$ cat config.mk
export PLATFORM = asap7
export DESIGN_NAME = cache_fill_fsm
export DESIGN_NICKNAME = d
export VERILOG_FILES = /design/src/rtl/cache_fill_fsm.sv
export SDC_FILE = /design/constraint.sdc
export NUM_CORES = 1
export LEC_CHECK = 0
export ABC_AREA = 1
export BUFFER_PORTS_ARGS = -buffer_cell BUFx4_ASAP7_75t_R
export CORE_MARGIN = 2
export CORE_UTILIZATION = 50
export CORNER = BC
export DETAILED_ROUTE_END_ITERATION = 8
export GPL_ROUTABILITY_DRIVEN = 0
export HOLD_SLACK_MARGIN = 12.0
export PLACE_DENSITY = 0.81
export SETUP_SLACK_MARGIN = 10.0
export SYNTH_ARGS = -nofsm -noshare
export SYNTH_HDL_FRONTEND = slang
export SYNTH_SLANG_ARGS = --single-unit
$ cat constraint.sdc
# times in ps, capacitances in fF
create_clock -name clk -period 210 [get_ports clk]
set_input_delay 10.5 -clock clk [delete_from_list [all_inputs] [get_ports clk]]
set_output_delay 10.5 -clock clk [all_outputs]
set_load 2 [all_outputs]
$ cat src/rtl/cache_fill_fsm.sv
// Cache line fill controller: on a miss, reads the eight 16-bit words of the
// 16-byte block from memory, writes each into the data array, then writes the tag.
module cache_fill_fsm (
    input  logic        clk,
    input  logic        rst_n,
    input  logic        miss_detected,
    input  logic [15:0] miss_address,
    input  logic [15:0] memory_data,
    input  logic        memory_data_valid,
    output logic        fsm_busy,
    output logic        mem_read_en,
    output logic [15:0] memory_address,
    output logic        write_data_array,
    output logic        write_tag_array,
    output logic [15:0] cache_fill_addr,
    output logic [15:0] cache_data
);

    typedef enum logic [1:0] {
        IDLE = 2'd0,
        FILL = 2'd1,
        TAG  = 2'd2
    } state_t;

    state_t      state_reg, state_next;
    logic [15:0] base_reg, base_next;
    logic [3:0]  req_cnt_reg, req_cnt_next;
    logic [3:0]  rsp_cnt_reg, rsp_cnt_next;

    always_ff @(posedge clk or negedge rst_n) begin
        if (!rst_n) begin
            state_reg   <= IDLE;
            base_reg    <= 16'h0000;
            req_cnt_reg <= 4'd0;
            rsp_cnt_reg <= 4'd0;
        end else begin
            state_reg   <= state_next;
            base_reg    <= base_next;
            req_cnt_reg <= req_cnt_next;
            rsp_cnt_reg <= rsp_cnt_next;
        end
    end

    always_comb begin
        state_next       = state_reg;
        base_next        = base_reg;
        req_cnt_next     = req_cnt_reg;
        rsp_cnt_next     = rsp_cnt_reg;
        fsm_busy         = 1'b0;
        mem_read_en      = 1'b0;
        memory_address   = 16'h0000;
        write_data_array = 1'b0;
        write_tag_array  = 1'b0;
        cache_fill_addr  = 16'h0000;
        cache_data       = 16'h0000;

        case (state_reg)
            IDLE: begin
                if (miss_detected) begin
                    state_next   = FILL;
                    base_next    = {miss_address[15:4], 4'h0};
                    req_cnt_next = 4'd0;
                    rsp_cnt_next = 4'd0;
                end
            end

            FILL: begin
                fsm_busy = 1'b1;
                if (req_cnt_reg < 4'd8) begin
                    mem_read_en    = 1'b1;
                    memory_address = base_reg + {11'd0, req_cnt_reg, 1'b0};
                    req_cnt_next   = req_cnt_reg + 4'd1;
                end
                // Only accept a response when a request is actually outstanding.
                if (memory_data_valid && (rsp_cnt_reg < req_cnt_reg)) begin
                    write_data_array = 1'b1;
                    cache_data       = memory_data;
                    cache_fill_addr  = base_reg + {11'd0, rsp_cnt_reg, 1'b0};
                    rsp_cnt_next     = rsp_cnt_reg + 4'd1;
                    if (rsp_cnt_reg == 4'd7) begin
                        state_next = TAG;
                    end
                end
            end

            TAG: begin
                fsm_busy        = 1'b1;
                write_tag_array = 1'b1;
                cache_fill_addr = base_reg;
                state_next      = IDLE;
            end

            default: begin
                state_next = IDLE;
            end
        endcase
    end

endmodule

== Yosys cells after proc, flatten, opt, wreduce, memory -nomap -nowiden ==
Cells that the tools add are included.

* Add/subtract/negate cells: 4
* Order comparisons: 2
* Equality and inequality tests: 7
* Mux-type cells: 21
* Reductions and logical operators: 8

{| class="wikitable"
|+ Operators with widths
! cell !! count
|-
| 2-to-1 mux 16 bit || 5
|-
| adder 16 x 5 -> 16 bit || 2
|-
| one-hot mux 16 bit (2 select lines) || 1
|-
| one-hot mux 4 bit (2 select lines) || 2
|-
| 2-to-1 mux 4 bit || 3
|-
| AND reduction 3 bit || 3
|-
| adder 4 x 1 -> 4 bit, second input constant || 2
|-
| inequality test 2 bit, second input constant || 4
|-
| 2-to-1 mux 1 bit || 6
|-
| 2-to-1 mux 2 bit || 3
|-
| == test 4 x 3 -> 1 bit, second input constant || 1
|-
| less-than comparator 4 bit || 1
|-
| less-than comparator 4 bit, second input constant || 1
|-
| one-hot mux 2 bit (2 select lines) || 1
|-
| == test 2 x 1 -> 1 bit, second input constant || 1
|-
| == test 2 bit, second input constant || 1
|-
| zero test 2 bit || 1
|-
| AND reduction 2 bit || 1
|-
| nonzero test 2 bit || 1
|-
| OR reduction 2 bit || 1
|-
| logical AND 1 bit || 1
|}

* Flip-flop bits (word level): 22
* Bits of input ports: 36
* Output and inout port bits: 52
* Logic and storage cells: 46

== Logic depth before layout (Yosys ltp) ==
Gate-level depths: netlist of the first run.

* Word-level depth: 4
* Mapped depth: 9
* Depth with buffers taken out: 8

== Worst setup path after synthesis of the first run ==
OpenSTA, ideal clock, no wires.

* Path type: register to output
* Start: register req_cnt_reg[3]
* End: output port cache_data[10]
* Data arrival time: 180.2 ps
* Data required time: 199.5 ps
* Path slack: 19.3 ps
* Cell stages (with the launch flop): 8
* Path buffers: 1
* Cell sequence: DFFASRHQNx1 -> INVx3 -> OAI21x1 -> AOI21x1 -> OAI21x1 -> NOR2x2 -> BUFx12f -> AND2x4

* Cells in the longest elaborated chain, start to end: 4

{| class="wikitable"
|+ Ends and longest elaborated chain
! element !! line !! RTL
|-
| start: declaration || 27 || <nowiki>logic [3:0] req_cnt_reg, req_cnt_next;</nowiki>
|-
| start signal: assignment || 39 || <nowiki>req_cnt_reg <= req_cnt_next;</nowiki>
|-
| less-than comparator 4 bit || 75 || <nowiki>if (memory_data_valid && (rsp_cnt_reg < req_cnt_reg)) begin</nowiki>
|-
| logical AND 1 bit || 75 ||
|-
| 2-to-1 mux 16 bit || 75 ||
|-
| 2-to-1 mux 16 bit || 57 || <nowiki>case (state_reg)</nowiki>
|-
| end: declaration || 16 || <nowiki>output logic [15:0] cache_data</nowiki>
|}

Every way passes these cells.

== Final worst setup path of the first run ==
* Start: register rsp_cnt_reg[1]
* End: output port cache_data[11]

* Cells in the longest elaborated chain, start to end: 4

{| class="wikitable"
|+ Ends and longest elaborated chain
! element !! line !! RTL
|-
| start: declaration || 28 || <nowiki>logic [3:0] rsp_cnt_reg, rsp_cnt_next;</nowiki>
|-
| start signal: assignment || 40 || <nowiki>rsp_cnt_reg <= rsp_cnt_next;</nowiki>
|-
| less-than comparator 4 bit || 75 ||
|-
| logical AND 1 bit || 75 ||
|-
| 2-to-1 mux 16 bit || 75 ||
|-
| 2-to-1 mux 16 bit || 57 ||
|}

Every way passes these cells.

==> flow_metrics.py, run 1 <==
metrics = {
    "outcome": {
        "outcome": "complete, but fails checks",
        "violations": "negative setup slack",
    },
    "yosys": {
        "yosys.area_share.xor_xnor_pct": 7.22,
        "netlist_instances": 231,
        "syn_area_um2": 29.3,
        "synth_top_area_share_pct": 28.5,
        "synth-seq-area-share_pct": 28.5,
        "synthAdderAreaFrac_pct": 0,
        "synth_compound_gate_area_share_pct": 18.3,
        "synth_comb_area_leader": "simple AND/OR/NAND/NOR gates",
        "synth_seq_cells": 22,
        "yosys.cell_types.count": 34,
        "yosysWarnings": 1,
        "avgSynthCellArea_um2": 0.127,
        "yosys.area_share.simple_pct": 35.6,
        "yosys.area.top_type": "DFFASRHQNx1",
        "netlist_top_cells_area": "DFFASRHQNx1 28%, NOR2x1 13%, OAI22x1 5.5%",
    },
    "hold_path": {
        "min-delay-start": "miss_address[15]",
        "min_path_type": "primary input to flop",
    },
    "clock_network": {
        "tritoncts": "built",
        "clk_latency_ps": 35,
        "clockBufferDepth": 2,
        "path_clk_slew_ps": 27,
        "ctsRootBufferMaster": "BUFx2",
        "htree_levels": 1,
        "clock-sinks": 22,
        "cts_made_buffers": 3,
    },
    "timing": {
        "fin_skew_ps": 2.98,
        "hold_violations": 0,
        "finalSetupTns_ps": -455,
        "rsz0062_at_grt": "yes",
        "min_period_ps": 228,
        "relSlewSlack_pct": 75.5,
        "maxSlewViolCount": 0,
        "final.setup.worst_slack_ps": -18.1,
        "worst_pin_slew_ps": 78.4,
        "fmax_mhz": 4380,
        "setup_viol": 32,
        "period_share_pct": 109,
    },
    "placed_design": {
        "dp_slack_ps": 11.0,
        "dp_hpwl_um": 626,
        "place_area_um2": 40.5,
        "port_buffers": 81,
    },
    "critical_path": {
        "crit_slowest_cell": "DFFASRHQNx1",
        "cp_max_fo": 8,
        "max_stage_delay_ps": 59,
        "crit_chain": "BUFx3, NOR2x2, OAI21x1, OAI21x1, NOR2x2, BUFx6f, AND2x4, BUFx6f",
        "crit_start": "rsp_cnt_reg[1]",
        "crit_arrival_ps": 218,
        "cp-start-kind": "flop",
        "crit_type": "flop to primary output",
        "r2r_start": "req_cnt_reg[3]",
        "cp-end-kind": "primary output",
        "required_ps": 200,
    },
    "drt": {
        "drcViolationCount": 0,
        "drtAntennaViolNets": 0,
        "drt-total-wl_um": 939,
        "routedWlPerCell_um": 2.06,
        "first_iter_violations": 55,
        "drtPass1Iterations": 3,
        "viasPerCell": 6.06,
        "vias": 2764,
    },
    "final_layout": {
        "largest_reg_flops": 12,
        "syn_to_final_growth_pct": 67.0,
        "design_area_um2": 48.9,
        "drive_above_1_share_pct": 55.7,
        "nets": 440,
        "fillers": 207,
        "num_antenna_cells": 0,
    },
    "floorplan": {
        "chipWidth_um": 11.7,
        "start_util_pct": 53.1,
        "dieArea_um2": 136,
        "core_um2": 55.1,
        "die_h_um": 11.7,
        "pin_count": 88,
        "rows": 27,
    },
    "grt": {
        "track_usage_pct": 8.27,
        "grt_pass1_wl_mm": 1.43,
        "grt_overflow": 0,
        "grt_pass1_vias": 2709,
        "grt_max_degree": 23,
    },
    "power_and_ir_drop": {
        "leakagePower_nw": 33.7,
        "ir_drop_v": 0.00907,
        "power_w": 0.00217,
        "p_per_area_nw_per_um2": 44300,
    },
    "job": {
        "cap_violations": 0,
    },
}
metrics by stage:
stage / util [%] / hold slack, ps / instances
5_1_grt: 88.7 / 12.7 / 456
6_report: 88.7 / 14.3 / 456
4_1_cts: 87.6 / 13.5 / 452
2_1_floorplan: - / -6.40 / 253
3_3_place_gp: 73.5 / 18.5 / 393
3_5_place_dp: 73.5 / 18.3 / 393
worst max-delay path, delay by kind of cell (launching register included):
| kind | cells | cell delay [ps] |
|---|---|---|
| AOI/OAI and AO/OA | 2 | 25 |
| DFF | 1 | 59 |
| and+or+nand+nor | 3 | 40 |
| buffers and inverters | 3 | 55 |
repair_timing:
action	in CTS	in global routing
gates resized for setup	97	9
pin swaps	42	36
hold buffers	27	0
endpoints found under the hold margin	34	0
setup buffers	27	7
endpoints found under the setup margin	47	52
gates cloned	3	0
area by class of cell:
class,instances,area [µm²],share of cell area (%)
Sequential cell,22,8.34,17.1
Clock buffer,3,0.219,0.447
Timing Repair Buffer,162,17.1,34.9
Tie cell,24,1.05,2.15
Tap cell,54,1.57,3.22
Inverter,27,1.40,2.86
Multi-Input combinational cell,164,19.3,39.4
layer usage:
layer	wire, µm	GRT usage [%]	part of all wire (%)	vias up
M3	453	17.2	48	205
M6	0	0	0	0
M1	-	-	-	1049
M7	0	0	0	-
M4	123	3.17	13	36
M2	328	17.4	35	1474
M5	33	2.23	3.5	0
Yosys cell counts, drive strengths merged:
library cell / count
AND2: 17
AND3: 16
AND5: 1
AO21: 13
AO22: 1
AO32: 1
AOI21: 8
BUF: 16
DFFASRHQN: 22
INV: 27
NAND2: 16
NAND3: 4
NOR2: 46
NOR3: 2
OA21: 5
OAI21: 8
OAI22: 11
OR2: 1
OR4: 1
TIEHI: 1
TIELO: 1
XNOR2: 2
XOR2: 11
power breakdown:
part	total, W	switching, W	internal, W
Clock	0.0000670	0.0000473	0.0000197
Sequential	0.000357	0.0000879	0.000269
Combinational	0.00174	0.000829	0.000914
Total	0.00217	0.000964	0.00120
cell families after synthesis:
| logic type | count (synthesis) |
|---|---|
| AOI/OAI and AO/OA | 47 |
| xor gates and xnor gates | 13 |
| buffers and inverters | 43 |
| DFF | 22 |
| other | 2 |
| and+or+nand+nor | 104 |
final timing paths:
check / endpoint / slack (ps) / cells past startpoint
worst max-delay path: cache_data[11] / -18 / 8
worst min-delay path: base_reg[15] / 14 / 4
worst max register to register: rsp_cnt_reg[2] / 15 / 10
worst min register to register: base_reg[13] / 60 / 2
max in group asynchronous: base_reg[15] / 168 / 4
min in group asynchronous: rsp_cnt_reg[2] / 22 / 4
cells in the final DEF, fill, tap and decap left out, types with 2 or more instances in the layout:
cell type,n
OAI21x1,8
AO21x1,13
OAI22x1,11
NAND3x2,2
AND2x4,16
OA21x2,5
INVx1,21
INVx2,2
XOR2x2,10
TIEHIx1,22
NOR2x2,12
INVx3,2
BUFx4f,12
NAND2x2,3
BUFx2,30
NOR3x1,2
DFFASRHQNx1,22
BUFx3,39
BUFx6f,39
AND3x1,15
AOI21x1,8
NOR2x1,34
BUFx4,45
NAND3x1,2
NAND2x1,13
TIELOx1,2
Power figures use the tool's default switching activity.
==> run 2: changes to the inputs <==
- ABC_AREA: 1 -> not set
- PLACE_DENSITY: 0.81 -> 0.83
==> flow_metrics.py, run 2 <==
metrics = {
    "outcome": {
        "outcome": "complete, but fails checks",
        "violations": "negative setup slack",
    },
    "yosys": {
        "netlist_instances": 217,
        "syn_area_um2": 26.3,
        "yosys.cell_types.count": 35,
        "synth_seq_cells": 22,
        "yosysWarnings": 1,
        "synthAdderAreaFrac_pct": 0,
        "yosys.area_share.xor_xnor_pct": 1.22,
        "synthArstFlopShare_pct": 100,
        "avgSynthCellArea_um2": 0.121,
        "yosys.area_share.simple_pct": 33.1,
        "synth_compound_gate_area_share_pct": 23.8,
        "ys.flop_type": "DFFASRHQNx1",
        "yosys.area.top_type": "DFFASRHQNx1",
        "synth_comb_area_leader": "simple AND/OR/NAND/NOR gates",
        "synth_common_cells": "25 x AND2x2, 25 x INVx1, 23 x AND3x1",
        "synth-seq-area-share_pct": 31.7,
        "synth_top_area_share_pct": 31.7,
        "netlist_top_cells_area": "DFFASRHQNx1 32%, AND2x2 8.3%, AND3x1 7.7%",
    },
    "critical_path": {
        "required_ps": 200,
        "max_stage_delay_ps": 55,
        "cp-start-kind": "flop",
        "cp-end-kind": "primary output",
        "crit_arrival_ps": 238,
        "path_delay_family": "compound AO/OA/AOI/OAI gates",
        "path_buf_inv": 3,
        "crit_chain": "AND2x4, OA222x2, AOI221x1, BUFx6f, BUFx6f, AND3x1, AO221x1, BUFx4f",
        "crit_path_frequent_cell": "BUFx6f",
        "crit_slowest_cell": "DFFASRHQNx1",
        "crit_type": "flop to primary output",
        "cp_max_fo": 5,
    },
    "drt": {
        "drcViolationCount": 0,
        "viasPerCell": 6.45,
        "vias": 2600,
        "drtPass1Iterations": 4,
        "drt-total-wl_um": 757,
        "drtAntennaViolNets": 0,
        "routedWlPerCell_um": 1.88,
        "first_iter_violations": 125,
    },
    "grt": {
        "grt_max_degree": 23,
        "grt_pass1_wl_mm": 1.22,
        "grt_pass1_vias": 2404,
        "track_usage_pct": 7.41,
        "grt_overflow": 0,
    },
    "final_layout": {
        "nets": 389,
        "instances_no_fill": 403,
        "design_area_um2": 40.1,
        "fin_util_pct": 79.4,
        "most-common-layout-cells": "69 x BUFx4, 24 x INVx1, 24 x AND2x2",
        "fillers": 271,
        "num_antenna_cells": 0,
        "drive_above_1_share_pct": 51.3,
        "largest_reg_flops": 12,
        "final_common_cell": "BUFx4",
        "syn_to_final_growth_pct": 52.4,
    },
    "timing": {
        "fin_skew_ps": 3.27,
        "relSlewSlack_pct": 73.5,
        "worst_pin_slew_ps": 84.8,
        "rsz0062_at_grt": "yes",
        "final.setup.worst_slack_ps": -38.1,
        "min_period_ps": 248,
        "period_share_pct": 118,
        "finalSetupTns_ps": -1044,
        "maxSlewViolCount": 0,
        "setup_viol": 32,
        "fmax_mhz": 4030,
        "hold_violations": 0,
    },
    "job": {
        "cap_violations": 0,
    },
    "power_and_ir_drop": {
        "leakagePower_nw": 25.5,
        "ir_drop_v": 0.00660,
        "p_per_area_nw_per_um2": 31300,
    },
    "placed_design": {
        "dp_hpwl_um": 591,
        "place_area_um2": 37.4,
        "dp_slack_ps": -1.52,
        "port_buffers": 81,
        "placed_cells": 375,
    },
    "clock_network": {
        "cts_made_buffers": 3,
        "clockBufferDepth": 2,
        "clock-sinks": 22,
        "tritoncts": "built",
        "htree_levels": 1,
        "ctsRootBufferMaster": "BUFx2",
        "path_clk_slew_ps": 27,
        "clk_latency_ps": 35,
    },
    "floorplan": {
        "die_h_um": 11.3,
        "dieArea_um2": 127,
        "core_um2": 50.4,
        "pin_count": 88,
        "start_util_pct": 52.1,
        "chipWidth_um": 11.3,
        "rows": 26,
    },
    "hold_path": {
        "min_path_type": "primary input to flop",
    },
}
[run 2: tightest hold or removal path, stage by stage]
cell and delay, ps:
BUFx2 10, BUFx4 17, BUFx2 12, AO21x1 14
[run 2: what timing repair did]
item / CTS / global route
resized for setup: 23 / 2
endpoints found under the hold margin: 34 / 0
setup buffers: 3 / 1
setup endpoints to repair: 45 / 53
hold buffers: 19 / 0
pin swaps: 14 / 5
gates cloned: 2 / 0
[run 2: cell families (layout without fill, tap and decap cells)]
kind of cell              after synthesis  count (layout)
other                                   2              24
and+or+nand+nor                        96              96
buffers and inverters                  43             155
AOI/OAI and AO/OA                      52              52
xor gates and xnor gates                2               2
DFF                                    22              22
[run 2: per-stage QoR]
stage / hold WS, ps / power [W]
final: 14.2 / 0.00126
after global routing: 13.3 / 0.00131
after detailed placement: 18.8 / 0.00115
after global placement: 19.0 / 0.00115
after floorplan: -6.40 / 0.000866
after CTS: 13.4 / 0.00125
[run 2: worst paths after layout]
kind	cells after the start	end	start	slack, ps
max	8	cache_fill_addr[13]	rsp_cnt_reg[2]	-38
min	4	base_reg[15]	miss_address[15]	14
max reg2reg	6	rsp_cnt_reg[3]	rsp_cnt_reg[2]	5
min reg2reg	2	rsp_cnt_reg[1]	rsp_cnt_reg[1]	51
max in group asynchronous	4	base_reg[7]	rst_n	173
min in group asynchronous	4	base_reg[4]	rst_n	21
[run 2: report_power, final]
part / total [W] / leakage [nW] / switching (W) / internal [W]
Sequential: 0.000308 / 2.56 / 0.0000620 / 0.000246
Combinational: 0.000881 / 22.8 / 0.000402 / 0.000479
Clock: 0.0000658 / 0.130 / 0.0000462 / 0.0000196
[run 2: area by class of cell]
cell class	instances	area [µm²]	area share, %
multi-input combinational	150	15.4	38.4
timing repair buffer	126	12.4	30.9
sequential	22	8.34	20.8
tap	52	1.52	3.79
inverter	25	1.12	2.80
tie	24	1.05	2.62
clock buffer	3	0.219	0.546
timing repair inverter	1	0.0583	0.146
[run 2: layer usage]
| metal | part of all wire (%) | routed length [µm] | GRT usage (%) |
|---|---|---|---|
| M4 | 14 | 105 | 2.89 |
| M3 | 45 | 341 | 13.9 |
| M2 | 37 | 278 | 17.0 |
| M7 | 0 | 0 | 0 |
| M6 | 0 | 0 | 0 |
| M5 | 4.1 | 31 | 2.31 |
==> run 3: changes to the inputs <==
- CORE_ASPECT_RATIO: not set -> 1.1
==> flow_metrics.py, run 3 (synthesis results as in run 2) <==
metrics = {
    "floorplan": {
        "core_um2": 50.0,
        "die_h_um": 11.6,
        "dieArea_um2": 127,
        "pin_count": 88,
        "rows": 27,
        "start_util_pct": 52.6,
        "chipWidth_um": 10.9,
    },
    "critical_path": {
        "required_ps": 200,
        "crit_arrival_ps": 242,
        "cp-start-kind": "flop",
        "cp_max_fo": 7,
        "cp-end-kind": "primary output",
        "crit_type": "flop to primary output",
    },
    "grt": {
        "grt_pass1_vias": 2404,
        "grt_overflow": 0,
        "grt_max_degree": 25,
        "grt_pass1_wl_mm": 1.24,
        "track_usage_pct": 7.53,
    },
    "outcome": {
        "outcome": "complete, but fails checks",
        "violations": "negative setup slack",
    },
    "timing": {
        "rsz0062_at_grt": "yes",
        "final.setup.worst_slack_ps": -42.8,
        "period_share_pct": 120,
        "setup_viol": 35,
        "fmax_mhz": 3960,
        "relSlewSlack_pct": 73.1,
        "worst_pin_slew_ps": 86.1,
        "min_period_ps": 253,
        "fin_skew_ps": 2.17,
        "hold_violations": 0,
        "maxSlewViolCount": 0,
    },
    "final_layout": {
        "fillers": 236,
        "fin_util_pct": 84.3,
        "syn_to_final_growth_pct": 60.3,
        "largest_reg_flops": 12,
        "multiInputGateArea_um2": 16.0,
        "nets": 396,
        "most-common-layout-cells": "43 x BUFx4f, 36 x BUFx4, 24 x BUFx2",
        "final_common_cell": "BUFx4f",
        "num_antenna_cells": 0,
        "seq_area_um2": 8.34,
        "drive_above_1_share_pct": 53.1,
    },
    "drt": {
        "drtAntennaViolNets": 0,
        "drcViolationCount": 0,
        "drtPass1Iterations": 2,
        "vias": 2662,
        "routedWlPerCell_um": 1.98,
        "viasPerCell": 6.46,
        "drt-total-wl_um": 816,
        "first_iter_violations": 56,
    },
    "job": {
        "cap_violations": 0,
    },
    "clock_network": {
        "ctsRootBufferMaster": "BUFx2",
        "clockBufferDepth": 2,
        "htree_levels": 1,
        "path_clk_slew_ps": 27,
        "clock-sinks": 22,
        "clk_latency_ps": 35,
        "tritoncts": "built",
        "cts_made_buffers": 3,
    },
    "hold_path": {
        "min_path_type": "primary input to flop",
    },
    "placed_design": {
        "port_buffers": 81,
        "dp_hpwl_um": 604,
    },
    "power_and_ir_drop": {
        "p_comb_share_pct": 72.2,
        "ir_drop_v": 0.00600,
        "power_w": 0.00137,
        "p_sw_w": 0.000561,
        "power_frac_seq_pct": 22.8,
        "p_int_w": 0.000806,
        "power_frac_clock_pct": 5.0,
        "p_per_area_nw_per_um2": 32400,
        "leakagePower_nw": 28.2,
        "switching_share_pct": 41.0,
    },
}
## run 3: worst paths after layout
check                                start                 end  slack [ps]  cells past startpoint
max                         rsp_cnt_reg[2]  cache_fill_addr[8]         -43                      7
min                        miss_address[9]         base_reg[9]          13                      4
max reg2reg                 rsp_cnt_reg[2]      rsp_cnt_reg[1]         -12                      8
min reg2reg                 rsp_cnt_reg[1]      rsp_cnt_reg[1]          51                      2
max in group asynchronous            rst_n      req_cnt_reg[1]         174                      4
min in group asynchronous            rst_n         base_reg[7]          18                      4
## run 3: final cells by class
cell class	count	area share, %
Tap cell	54	3.74
Inverter	25	2.73
Timing Repair inverter	1	0.208
Tie cell	24	2.49
Timing Repair Buffer	133	32.6
Sequential cell	22	19.8
Clock buffer	3	0.519
Multi-Input combinational cell	150	37.9
## run 3: repair_timing
action / CTS / global route
pin swaps: 29 / 23
gates resized for setup: 53 / 32
setup endpoints to repair: 50 / 54
hold buffers: 19 / 2
hold endpoints to repair: 34 / 2
setup buffers: 6 / 2
gates cloned: 4 / 0
## run 3: layer usage
metal  track usage (%)  wire [µm]
M6                   0          0
M5                1.85         30
M2                17.0        296
M4                3.16        112
M7                   0          0
M3                14.6        377
## run 3: power groups by stage
stage               sequential (W)  clock (W)  combinational, W
floorplan                 0.000321          0          0.000545
global placement          0.000314          0          0.000834
detailed placement        0.000316          0          0.000841
CTS                       0.000310  0.0000673          0.000911
global route              0.000315  0.0000724           0.00103
finish                    0.000311  0.0000679          0.000987
## run 3: through the flow
step | TNS (ps) | area, µm² | instances | hold WS [ps] | setup WS (ps)
after CTS | -1036 | 40.8 | 408 | 13.2 | -41.0
after global placement | -0.308 | 37.4 | 376 | 19.3 | -0.308
final | -1161 | 42.2 | 412 | 13.1 | -42.8
after detailed placement | -13.1 | 37.4 | 376 | 19.3 | -4.90
after floorplan | 0 | 27.3 | 239 | -6.40 | 10.2
after global routing | -1342 | 42.2 | 412 | 11.9 | -48.2
## run 3: worst max-delay path, cell delays in order, from the launching register on
cell,delay (ps)
DFFASRHQNx1,56
AND2x4,17
OA222x2,26
AOI221x1,27
BUFx6f,23
AND2x4,16
AO32x1,24
BUFx4f,15
